--- src/rtl/pipe_stage_skid_pkg.sv ---
// Shared defines for the pipeline-stage slice: word/register widths and control-flag bit positions.
package pipe_stage_skid_pkg;

    localparam int unsigned WORD_LEN          = 32;
    localparam int unsigned REG_FILE_ADDR_LEN = 5;
    localparam int unsigned NUM_PAY_WORDS     = 3;
    localparam int unsigned FLAG_CNT          = 4;

    localparam int unsigned FLAG_WB_EN    = 0;
    localparam int unsigned FLAG_MEM_R_EN = 1;
    localparam int unsigned FLAG_MUL_EN   = 2;
    localparam int unsigned FLAG_COMP_EN  = 3;

endpackage

--- src/rtl/stage_entry_reg.sv ---
// One pipeline entry (flags, destination, payload) with load enable and async active-low clear.
module stage_entry_reg #(
    parameter int unsigned FLAG_W = 4,
    parameter int unsigned DEST_W = 5,
    parameter int unsigned PAY_W  = 96
) (
    input  logic              clk,
    input  logic              rst_n,
    input  logic              load_i,
    input  logic [FLAG_W-1:0] flags_i,
    input  logic [DEST_W-1:0] dest_i,
    input  logic [PAY_W-1:0]  data_i,
    output logic [FLAG_W-1:0] flags_o,
    output logic [DEST_W-1:0] dest_o,
    output logic [PAY_W-1:0]  data_o
);

    logic [FLAG_W-1:0] flags_q;
    logic [DEST_W-1:0] dest_q;
    logic [PAY_W-1:0]  data_q;

    always_ff @(posedge clk or negedge rst_n) begin
        if (!rst_n) begin
            flags_q <= '0;
            dest_q  <= '0;
            data_q  <= '0;
        end else if (load_i) begin
            flags_q <= flags_i;
            dest_q  <= dest_i;
            data_q  <= data_i;
        end
    end

    assign flags_o = flags_q;
    assign dest_o  = dest_q;
    assign data_o  = data_q;

endmodule

--- src/rtl/pipe_stage_skid.sv ---
// Two-entry skid-buffered pipeline stage: main register drives the outputs, skid register
// absorbs one extra entry so in_ready depends only on state and flush.
module pipe_stage_skid
    import pipe_stage_skid_pkg::*;
#(
    parameter int unsigned DATA_W  = WORD_LEN,
    parameter int unsigned NUM_PAY = NUM_PAY_WORDS,
    parameter int unsigned DEST_W  = REG_FILE_ADDR_LEN,
    parameter int unsigned FLAG_W  = FLAG_CNT
) (
    input  logic                      clk,
    input  logic                      rst,
    input  logic                      in_valid,
    output logic                      in_ready,
    input  logic [FLAG_W-1:0]         in_flags,
    input  logic [DEST_W-1:0]         in_dest,
    input  logic [NUM_PAY*DATA_W-1:0] in_data,
    input  logic                      flush,
    output logic                      out_valid,
    input  logic                      out_ready,
    output logic [FLAG_W-1:0]         out_flags,
    output logic [DEST_W-1:0]         out_dest,
    output logic [NUM_PAY*DATA_W-1:0] out_data,
    output logic [1:0]                occupancy
);

    localparam int unsigned PAY_W = NUM_PAY * DATA_W;

    typedef enum logic [1:0] {
        S_EMPTY = 2'd0,
        S_ONE   = 2'd1,
        S_FULL  = 2'd2
    } state_e;

    state_e state_q, state_d;

    logic push, pop;
    logic main_load, skid_load, main_from_skid;

    logic [FLAG_W-1:0] main_flags_d, main_flags_q, skid_flags_q;
    logic [DEST_W-1:0] main_dest_d,  main_dest_q,  skid_dest_q;
    logic [PAY_W-1:0]  main_data_d,  main_data_q,  skid_data_q;

    assign in_ready  = (state_q != S_FULL) & ~flush;
    assign out_valid = (state_q != S_EMPTY);
    assign push      = in_valid & in_ready;
    assign pop       = out_valid & out_ready;

    always_ff @(posedge clk or negedge rst) begin
        if (!rst) begin
            state_q <= S_EMPTY;
        end else begin
            state_q <= state_d;
        end
    end

    // flush only forces EMPTY; stale register contents are hidden by out_valid gating out_flags
    always_comb begin
        state_d        = state_q;
        main_load      = 1'b0;
        skid_load      = 1'b0;
        main_from_skid = 1'b0;
        if (flush) begin
            state_d = S_EMPTY;
        end else begin
            unique case (state_q)
                S_EMPTY: begin
                    if (push) begin
                        state_d   = S_ONE;
                        main_load = 1'b1;
                    end
                end
                S_ONE: begin
                    if (push && pop) begin
                        main_load = 1'b1;
                    end else if (push) begin
                        state_d   = S_FULL;
                        skid_load = 1'b1;
                    end else if (pop) begin
                        state_d = S_EMPTY;
                    end
                end
                S_FULL: begin
                    if (pop) begin
                        state_d        = S_ONE;
                        main_load      = 1'b1;
                        main_from_skid = 1'b1;
                    end
                end
                default: state_d = S_EMPTY;
            endcase
        end
    end

    always_comb begin
        occupancy = 2'd0;
        unique case (state_q)
            S_EMPTY: occupancy = 2'd0;
            S_ONE:   occupancy = 2'd1;
            S_FULL:  occupancy = 2'd2;
            default: occupancy = 2'd0;
        endcase
    end

    assign main_flags_d = main_from_skid ? skid_flags_q : in_flags;
    assign main_dest_d  = main_from_skid ? skid_dest_q  : in_dest;
    assign main_data_d  = main_from_skid ? skid_data_q  : in_data;

    stage_entry_reg #(
        .FLAG_W (FLAG_W),
        .DEST_W (DEST_W),
        .PAY_W  (PAY_W)
    ) u_main (
        .clk     (clk),
        .rst_n   (rst),
        .load_i  (main_load),
        .flags_i (main_flags_d),
        .dest_i  (main_dest_d),
        .data_i  (main_data_d),
        .flags_o (main_flags_q),
        .dest_o  (main_dest_q),
        .data_o  (main_data_q)
    );

    stage_entry_reg #(
        .FLAG_W (FLAG_W),
        .DEST_W (DEST_W),
        .PAY_W  (PAY_W)
    ) u_skid (
        .clk     (clk),
        .rst_n   (rst),
        .load_i  (skid_load),
        .flags_i (in_flags),
        .dest_i  (in_dest),
        .data_i  (in_data),
        .flags_o (skid_flags_q),
        .dest_o  (skid_dest_q),
        .data_o  (skid_data_q)
    );

    assign out_flags = out_valid ? main_flags_q : '0;
    assign out_dest  = main_dest_q;
    assign out_data  = main_data_q;

endmodule

--- config.mk ---
export PLATFORM = asap7
export DESIGN_NAME = pipe_stage_skid
export DESIGN_NICKNAME = d
export VERILOG_FILES = /design/src/rtl/pipe_stage_skid_pkg.sv /design/src/rtl/stage_entry_reg.sv /design/src/rtl/pipe_stage_skid.sv
export SDC_FILE = /design/constraint.sdc
export NUM_CORES = 1
export LEC_CHECK = 0
export ABC_CLOCK_PERIOD_IN_PS = 560
export BUFFER_PORTS_ARGS = -buffer_cell BUFx2_ASAP7_75t_R
export CORE_ASPECT_RATIO = 1.25
export CORE_MARGIN = 1.2
export CORE_UTILIZATION = 50
export CORNER = BC
export DETAILED_ROUTE_END_ITERATION = 16
export GPL_TIMING_DRIVEN = 0
export PLACE_DENSITY_LB_ADDON = 0.15
export SETUP_SLACK_MARGIN = 30.0
export SYNTH_ARGS = -nofsm -noshare
export SYNTH_HDL_FRONTEND = slang
export SYNTH_SLANG_ARGS = --single-unit
--- constraint.sdc ---
# times in ps, capacitances in fF
create_clock -name clk -period 560 [get_ports clk]
set_input_delay 84 -clock clk [delete_from_list [all_inputs] [get_ports clk]]
set_output_delay 84 -clock clk [all_outputs]
set_load 0.5 [all_outputs]
==> impl_metrics.env, run 1 <==
export IMPL_cts_sinks=212
export IMPL_synth_top_cell_area_share_pct=49.8
export IMPL_num_io_pins=219
export IMPL_synth_seq_cells=212
export IMPL_hold_class="in -> async"
export IMPL_finalPower_uw=1790
export IMPL_ctsResizeCount=0
export IMPL_worst_pin_slew_ps=169
export IMPL_clkTransAtPathRegs_ps=12
export IMPL_grt_usage_pct=11.3
export IMPL_ctsLongestPathBuffers=3
export IMPL_cts_htree_levels=1
export IMPL_portBuffers=218
export IMPL_cp_start_kind="flip-flop"
export IMPL_post_route_period_util_pct=62.5
export IMPL_synth_area_sq_um=161
export IMPL_drt_total_wl_um=3980
export IMPL_slew_headroom_pct=47.3
export IMPL_clock_skew_final_ps=4.61
export IMPL_drc=0
export IMPL_ys_types=20
export IMPL_cts_buffers=25
export IMPL_switching_share_pct=29.1
export IMPL_ant_nets=0
export IMPL_drt_first_pass_iters=4
export IMPL_switchingPower_uw=519
export IMPL_post_place_ws_ps=288
export IMPL_layout_min_cycle_time_ps=350
export IMPL_dpl_hpwl_um=2880
export IMPL_ff_latch_area_sq_um=80.4
export IMPL_synthCells=1199
export IMPL_netlist_top_cells_area="DFFASRHQNx1, AO21x1, AND5x1"
export IMPL_worst_slack_ps=210
export IMPL_cts_tree="built"
export IMPL_end_kind="primary output"
export IMPL_fmax_ghz=2.86
export IMPL_die_area_sq_um=415
export IMPL_grt_overflow_total=0
export IMPL_ys_warnings_count=1
export IMPL_grt_pass1_vias=11800
export IMPL_fin_util_pct=62.7
export IMPL_grt_max_degree=93
export IMPL_cp_data_arrival_time_ps=266
export IMPL_core_area_sq_um=315
export IMPL_outcome="complete, no violations"
export IMPL_layout_drive_gt1_share_pct=29.6
export IMPL_cp_top_family="buffers and inverters"
export IMPL_critPathRequiredTime_ps=476
export IMPL_p_clk_share_pct=26.6
export IMPL_path_class="reg -> out"
export IMPL_worst_path_max_delay_cell="DFFASRHQNx1"
export IMPL_p_int_uw=1270
export IMPL_clk_latency_ps=72
export IMPL_antenna_cells=0
export IMPL_setup_viol=0
export IMPL_ctsHoldBuffers=0
export IMPL_cp_max_fo=10
export IMPL_rsz0062_at_grt="false"
export IMPL_slowest_delay_ps=45
export IMPL_place_gp_congestion=0.548
export IMPL_wire_per_inst_um=2.19
export IMPL_reg2reg_setup_slack_ps=334
export IMPL_post_drt_via_cell_ratio=6.97
export IMPL_critPathBufInv=4
export IMPL_cts_root_buffer="BUFx4"
export IMPL_mostFrequentLayoutCells="AO21x1, BUFx2, INVx1, DFFASRHQNx1, TIEHIx1"
export IMPL_ir_drop_mv=3.08
export IMPL_cts_setup_buffers=0
export IMPL_p_leak_uw=0.0896
export IMPL_ys_seq_area_share_pct=49.8
export IMPL_fin_tns_setup_ps=0
export IMPL_max_cap_violations=0
export IMPL_fp_dieH_um=22.5
export IMPL_num_rows=73
export IMPL_path_cells="BUFx2 > BUFx2 > BUFx2 > AND2x2 > NOR2x1 > BUFx2"
export IMPL_initial_core_util_pct=51.2
export IMPL_die_width_um=18.5
export IMPL_multi_input_area_sq_um=62.0
export IMPL_seq_power_share_pct=44.2
export IMPL_fillerInstances=1833
export IMPL_async_reset_ff_share_pct=100
export IMPL_hold_viol_final=0
export IMPL_grt_first_pass_wirelength_um=6170
export IMPL_power_density_nw_per_um2=9040
export IMPL_vias=12700
export IMPL_area_growth_pct=22.5
export IMPL_layout_commonest_cell="AO21x1"
export IMPL_comb_power_share_pct=29.2
export IMPL_drt_iter0_markers=237
export IMPL_synthFlopType="DFFASRHQNx1"
export IMPL_yosysTopAreaCell="DFFASRHQNx1"
export IMPL_nets=1767
export IMPL_crit_top_cell="BUFx2"
export IMPL_synth_area_per_cell_sq_um=0.135
export IMPL_maxSlewViolCount=0
## Yosys cell counts, drive strengths merged, types with 3 or more instances
master,count
AND2,4
AND5,105
AO21,317
BUF,117
DFFASRHQN,212
INV,215
NAND2,3
NOR2,112
OA21,108
## layout make-up
cell class | count | area share [%]
flip-flops and latches | 212 | 40.7
plain buffers | 117 | 4.84
inverters | 215 | 4.77
clock buffers | 42 | 3.12
well taps | 146 | 2.15
repair buffers | 220 | 8.39
tie cells | 212 | 4.69
multi-input cells | 654 | 31.3
clock inverters | 1 | 0.0443
## metal layers
layer / global-route usage, % / wire (um) / share of wire [%]
M7: 0 / 0 / 0
M6: 0 / 0 / 0
M5: 3.44 / 177 / 4.4
M4: 2.83 / 459 / 12
M3: 22.9 / 1910 / 48
M2: 26.3 / 1430 / 36
## stage by stage
| stage | cell area, sq um | cells | hold slack [ps] |
|---|---|---|---|
| 2_1_floorplan | 171 | 1410 | 51.0 |
| 3_3_place_gp | 191 | 1774 | 52.2 |
| 3_5_place_dp | 191 | 1776 | 52.3 |
| 4_1_cts | 198 | 1819 | 20.6 |
| 5_1_grt | 198 | 1819 | 17.6 |
| 6_report | 198 | 1819 | 20.3 |
## sequential cells by signal, summed over array words and instances (netlist names)
signal and flops:
u_main.data_o 96, u_skid.data_o 96, u_main.dest_o 5, u_skid.dest_o 5, u_main.flags_o 4, u_skid.flags_o 4, state_q 2
## worst register-to-register path: stages, from the launching register on
cell	delay [ps]
DFFASRHQNx1	45
BUFx2	31
AND2x2	22
AO21x1	16
BUFx6f	17
NAND2x2	19
BUFx6f	22
BUFx6f	20
OA21x2	19
## power by group through the flow
stage | clock network, uW | logic (uW) | registers, uW
finish | 475 | 521 | 790
global route | 498 | 549 | 798
CTS | 479 | 522 | 790
detailed placement | 0 | 519 | 801
global placement | 0 | 512 | 805
floorplan | 0 | 387 | 793
## worst paths after layout
path	start	end	depth (start not counted)
setup / recovery	state_q[0]	out_flags[3]	6
hold / removal	rst	u_main.data_o[11]	1
setup reg to reg	state_q[0]	u_main.data_o[92]	8
hold reg to reg	u_skid.data_o[86]	u_skid.data_o[86]	2
max in group asynchronous	rst	u_main.data_o[67]	2
min in group clk	in_dest[2]	u_skid.dest_o[2]	2
## cells by family after synthesis
kind of cell / count (synthesis) / share of synthesized area (%)
other: 1 / 0.0271
buffers and inverters: 332 / 11.8
AO/OA/AOI/OAI: 426 / 24.1
flip-flops: 212 / 49.8
AND/OR/NAND/NOR: 228 / 14.3
Note: power is estimated with default switching activity, not from simulation.
==> run 2, diff against run 1 <==
ABC_CLOCK_PERIOD_IN_PS = 280   (was 560)
clock period = 280 ps   (was 560 ps; I/O delays follow)
==> impl_metrics.env, run 2 (synthesis gave the netlist of run 1 again) <==
export IMPL_post_place_ws_ps=50.1
export IMPL_power_density_nw_per_um2=17000
export IMPL_vias=13800
export IMPL_layout_min_cycle_time_ps=252
export IMPL_worst_pin_slew_ps=177
export IMPL_comb_power_share_pct=30.7
export IMPL_num_rows=73
export IMPL_rsz0062_at_grt="true"
export IMPL_portBuffers=218
export IMPL_end_kind="primary output"
export IMPL_rr_endpoint="u_main.data_o[94]"
export IMPL_outcome="complete, no violations"
export IMPL_crit_end="out_flags[3]"
export IMPL_grt_max_degree=93
export IMPL_fmax_ghz=3.96
export IMPL_cp_top_family="buffers and inverters"
export IMPL_drt_iter0_markers=275
export IMPL_hold_class="in -> reg"
export IMPL_die_area_sq_um=415
export IMPL_max_cap_violations=0
export IMPL_mostFrequentLayoutCells="BUFx2, AO21x1, INVx1, DFFASRHQNx1, TIEHIx1"
export IMPL_cts_tree="built"
export IMPL_fillerInstances=1788
export IMPL_post_drt_via_cell_ratio=6.76
export IMPL_nets=1991
export IMPL_grt_overflow_total=0
export IMPL_drt_first_pass_iters=4
export IMPL_critPathLaunch="state_q[0]"
export IMPL_cp_data_arrival_time_ps=210
export IMPL_seq_power_share_pct=43.2
export IMPL_p_clk_share_pct=26.0
export IMPL_cts_root_buffer="BUFx4"
export IMPL_rr_startpoint="state_q[1]"
export IMPL_switching_share_pct=29.2
export IMPL_drc=0
export IMPL_clk_latency_ps=72
export IMPL_grt_usage_pct=12.0
export IMPL_stdcell_area_sq_um=215
export IMPL_crit_top_cell="BUFx6f"
export IMPL_min_path_cells=4
export IMPL_drt_total_wl_um=4220
export IMPL_p_int_uw=2590
export IMPL_worst_path_max_delay_cell="DFFASRHQNx1"
export IMPL_area_growth_pct=33.2
export IMPL_slew_headroom_pct=44.6
export IMPL_slowest_delay_ps=47
export IMPL_path_class="reg -> out"
export IMPL_finalPower_uw=3660
export IMPL_worst_slack_ps=27.6
export IMPL_grt_first_pass_wirelength_um=6590
export IMPL_core_area_sq_um=315
export IMPL_cts_buffers=25
export IMPL_switchingPower_uw=1070
export IMPL_clkTransAtPathRegs_ps=13
export IMPL_maxSlewViolCount=0
export IMPL_cts_htree_levels=1
export IMPL_wire_per_inst_um=2.07
export IMPL_path_cells="BUFx6f > BUFx12f > BUFx6f > AND2x4 > NOR2x2 > BUFx3"
export IMPL_p_leak_uw=0.101
export IMPL_num_io_pins=219
export IMPL_setup_viol=0
export IMPL_reg2reg_setup_slack_ps=41
export IMPL_hold_viol_final=0
export IMPL_ant_nets=0
export IMPL_cp_max_fo=5
export IMPL_grt_pass1_vias=13000
export IMPL_reg2reg_depth=9
export IMPL_clock_skew_final_ps=4.58
export IMPL_dpl_hpwl_um=2880
export IMPL_antenna_cells=0
export IMPL_fin_util_pct=68.2
export IMPL_cp_start_kind="flip-flop"
export IMPL_cts_sinks=212
export IMPL_fp_dieH_um=22.5
export IMPL_ctsLongestPathBuffers=3
export IMPL_layout_commonest_cell="BUFx2"
export IMPL_critPathBufInv=4
export IMPL_dpl_cell_area_sq_um=191
export IMPL_place_gp_congestion=0.548
export IMPL_ir_drop_mv=6.57
export IMPL_die_width_um=18.5
export IMPL_critPathRequiredTime_ps=238
export IMPL_initial_core_util_pct=51.2
export IMPL_post_route_period_util_pct=90.1
export IMPL_fin_tns_setup_ps=0
export IMPL_layout_drive_gt1_share_pct=38.2
export IMPL_cp_depth=6
-- run 2: cell types whose count changed in the layout (fill, tap and decap cells not counted), moves of 3 or more --
cell    delta
NOR2x1     -4
BUFx6f     +3
BUFx2    +207
BUFx3     +13
NOR2x2     +4
-- run 2: what timing repair did --
item,in CTS,in global routing
gates resized for setup,18,8
hold endpoints to repair,262,0
setup buffers,4,4
setup endpoints to repair,7,7
hold buffers,216,0
-- run 2: cell type report --
class	count	area, sq um	area share [%]
sequential	212	80.4	37.4
multi-input combinational	654	62.3	29.0
timing repair buffer	444	33.1	15.4
buffer	117	9.97	4.64
inverter	215	9.48	4.41
tie	212	9.27	4.31
clock buffer	42	6.17	2.87
tap	146	4.26	1.98
clock inverter	1	0.0875	0.0407
-- run 2: stage by stage --
stage | cells | hold slack (ps)
3_5_place_dp | 1776 | 52.3
3_3_place_gp | 1774 | 52.2
4_1_cts | 2039 | 3.08
2_1_floorplan | 1410 | 25.1
5_1_grt | 2043 | 2.09
6_report | 2043 | 7.04
-- run 2: layer usage --
layer	wire length, um	vias to the layer above	global-route usage, %	part of all wire (%)
M1	-	5178	-	-
M4	506	158	2.54	12
M3	2090	1096	25.2	49
M7	0	-	0	0
M2	1450	7382	27.5	34
M6	5	0	0	0.12
M5	170	6	3.30	4.0
-- run 2: worst min-delay path by stage --
stage,start,endpoint,slack (ps)
floorplan,rst,state_q[0],25
global placement,u_skid.data_o[48],u_skid.data_o[48],52
detailed placement,u_skid.data_o[33],u_skid.data_o[33],52
CTS,in_data[88],u_skid.data_o[88],3
global route,in_data[0],u_skid.data_o[0],2
finish,in_data[86],u_skid.data_o[86],7
-- run 2: worst register-to-register path: cells and delay by family, from the launching register on --
kind | cells | stage delay [ps]
simple gates | 1 | 19
compound gates | 3 | 67
buf+inv | 5 | 94
flops | 1 | 43
-- run 2: power groups by stage --
stage / registers, uW / logic, uW / clock network (uW)
finish: 1580 / 1130 / 953
global route: 1600 / 1180 / 996
CTS: 1580 / 1120 / 959
detailed placement: 1600 / 1040 / 0
global placement: 1610 / 1020 / 0
floorplan: 1590 / 773 / 0
==> run 3, diff against run 2 <==
ABC_AREA = 1   (was default)
ABC_CLOCK_PERIOD_IN_PS = 290   (was 280)
clock period = 290 ps   (was 280 ps; I/O delays follow)
==> impl_metrics.env, run 3 <==
export IMPL_ctsLongestPathBuffers=3
export IMPL_cts_buffers=25
export IMPL_drc=0
export IMPL_portBuffers=218
export IMPL_route_m4_wl_um=363
export IMPL_netlist_top_cells_area="DFFASRHQNx1, OAI21x1, INVx1"
export IMPL_layout_drive_gt1_share_pct=25.1
export IMPL_ctsResizeCount=0
export IMPL_ant_nets=0
export IMPL_synth_common_cells="INVx1, OAI21x1, DFFASRHQNx1"
export IMPL_synth_top_cell_area_share_pct=47.4
export IMPL_maxSlewViolCount=0
export IMPL_dr_wl_m3_um=1840
export IMPL_yosysTopAreaCell="DFFASRHQNx1"
export IMPL_place_gp_congestion=0.559
export IMPL_max_cap_violations=0
export IMPL_wire_per_inst_um=1.83
export IMPL_die_area_sq_um=434
export IMPL_switchingPower_uw=1380
export IMPL_hold_class="in -> reg"
export IMPL_fin_util_pct=64.5
export IMPL_fp_dieH_um=23.0
export IMPL_post_drt_via_cell_ratio=6.13
export IMPL_cp_top_family="flip-flops"
export IMPL_comb_power_share_pct=36.1
export IMPL_die_width_um=18.9
export IMPL_clkTransAtPathRegs_ps=13
export IMPL_grt_overflow_total=0
export IMPL_synth_most_common_cell="INVx1"
export IMPL_grt_max_degree=82
export IMPL_cp_depth=4
export IMPL_fillerInstances=1882
export IMPL_critPathLaunch="state_q[1]"
export IMPL_synth_seq_cells=212
export IMPL_synth_area_per_cell_sq_um=0.132
export IMPL_critPathRequiredTime_ps=247
export IMPL_cts_setup_buffers=0
export IMPL_p_int_uw=2720
export IMPL_cp_start_kind="flip-flop"
export IMPL_area_growth_pct=26.4
export IMPL_async_reset_ff_share_pct=100
export IMPL_min_path_cells=6
export IMPL_drt_iter0_markers=196
export IMPL_ctsHoldBuffers=109
export IMPL_post_route_period_util_pct=78.9
export IMPL_rr_startpoint="state_q[0]"
export IMPL_hold_viol_final=0
export IMPL_ys_warnings_count=1
export IMPL_outcome="complete, no violations"
export IMPL_clk_latency_ps=71
export IMPL_num_rows=75
export IMPL_antenna_cells=0
export IMPL_placed_cells_incl_taps=1862
export IMPL_clock_skew_final_ps=4.68
export IMPL_hold_slack_ps=8.24
export IMPL_seq_power_share_pct=41.5
export IMPL_grt_pass1_vias=11800
export IMPL_cp_max_fo=9
export IMPL_rsz0062_at_grt="false"
export IMPL_slew_headroom_pct=41.1
export IMPL_switching_share_pct=33.7
export IMPL_slowest_delay_ps=42
export IMPL_nets=1958
export IMPL_setup_viol=0
export IMPL_wl_m2_um=1360
export IMPL_ys_types=24
export IMPL_drt_total_wl_um=3700
export IMPL_layout_commonest_cell="BUFx2"
export IMPL_dpl_hpwl_um=2690
export IMPL_power_density_nw_per_um2=19100
export IMPL_synth_area_sq_um=170
export IMPL_core_area_sq_um=332
export IMPL_cts_htree_levels=1
export IMPL_cts_sinks=212
export IMPL_worst_pin_slew_ps=188
export IMPL_worst_path_max_delay_cell="DFFASRHQNx1"
export IMPL_fin_tns_setup_ps=0
export IMPL_fmax_ghz=4.37
export IMPL_cts_root_buffer="BUFx4"
export IMPL_ys_seq_area_share_pct=47.4
export IMPL_initial_core_util_pct=51.0
export IMPL_path_class="reg -> out"
export IMPL_vias=12300
export IMPL_end_kind="primary output"
export IMPL_path_cells="BUFx6f > NAND2x2 > AND2x2 > BUFx2"
export IMPL_drt_first_pass_iters=4
export IMPL_synthFlopType="DFFASRHQNx1"
export IMPL_cp_data_arrival_time_ps=185
export IMPL_hp_start="in_data[29]"
export IMPL_ir_drop_mv=8.21
export IMPL_cts_tree="built"
export IMPL_mostFrequentLayoutCells="BUFx2, INVx1, OAI21x1, DFFASRHQNx1, TIEHIx1"
export IMPL_final_cells=2015
export IMPL_p_clk_share_pct=22.4
export IMPL_synthCells=1280
export IMPL_critPathBufInv=2
export IMPL_grt_usage_pct=10.3
export IMPL_num_io_pins=219
export IMPL_layout_min_cycle_time_ps=229
export IMPL_p_leak_uw=0.0919
export IMPL_reg2reg_depth=8
export IMPL_grt_first_pass_wirelength_um=5950
[run 3: changes by cell type after synthesis, moves of 3 or more]
cell / before / now
OAI21x1: 0 / 318
INVx1: 213 / 321
BUFx6f: 9 / 6
AND5x1: 105 / 0
OA21x2: 108 / 1
NAND2x1: 2 / 112
BUFx2: 84 / 48
AO21x1: 317 / 106
[run 3: routing by layer]
metal | global-route usage (%) | share of wire [%]
M2 | 23.6 | 37
M3 | 21.2 | 50
M4 | 2.83 | 9.8
M5 | 2.64 | 3.6
M6 | 0 | 0
M7 | 0 | 0
[run 3: stage by stage]
| step | cell area [sq um] | setup slack (ps) | total power (uW) |
|---|---|---|---|
| 2_1_floorplan | 179 | 91.0 | 2800 |
| 3_3_place_gp | 199 | -39.5 | 3160 |
| 3_5_place_dp | 200 | 55.7 | 3180 |
| 4_1_cts | 214 | 57.3 | 4120 |
| 5_1_grt | 214 | 49.9 | 4250 |
| 6_report | 214 | 61.3 | 4100 |
[run 3: cell families after synthesis]
kind of cell | Yosys count | share of synthesized area, %
AO/OA/AOI/OAI | 427 | 27.5
buffers and inverters | 405 | 12.6
AND/OR/NAND/NOR | 235 | 12.4
flip-flops | 212 | 47.4
other | 1 | 0.0258
[run 3: area by class of cell]
type	instances	area, sq um	area share, %
Tap cell	150	4.37	2.04
Inverter	323	14.2	6.62
Timing Repair Buffer	330	24.8	11.6
Clock buffer	43	6.18	2.88
Sequential cell	212	80.4	37.5
Multi-Input combinational cell	662	67.7	31.6
Tie cell	212	9.27	4.33
Clock inverter	1	0.0875	0.0408
Buffer	82	7.25	3.38
[run 3: worst paths after layout]
path | slack (ps) | to
setup / recovery | 61 | out_flags[2]
hold / removal | 8 | u_main.data_o[29]
setup reg to reg | 63 | u_skid.data_o[22]
hold reg to reg | 44 | u_main.flags_o[3]
max in group asynchronous | 185 | u_main.data_o[87]
min in group asynchronous | 9 | u_skid.data_o[36]
[run 3: power groups by stage]
stage	sequential (uW)	combinational, uW	clock (uW)
after floorplan	1710	1090	0
after global placement	1730	1430	0
after detailed placement	1730	1450	0
after CTS	1700	1490	928
after global routing	1720	1570	965
final	1700	1480	917
[run 3: worst min-delay path, cell delays in order]
cell and delay (ps):
BUFx2 10, BUFx2 12, INVx1 8, NAND2x1 7, OAI21x1 6, OAI21x1 6
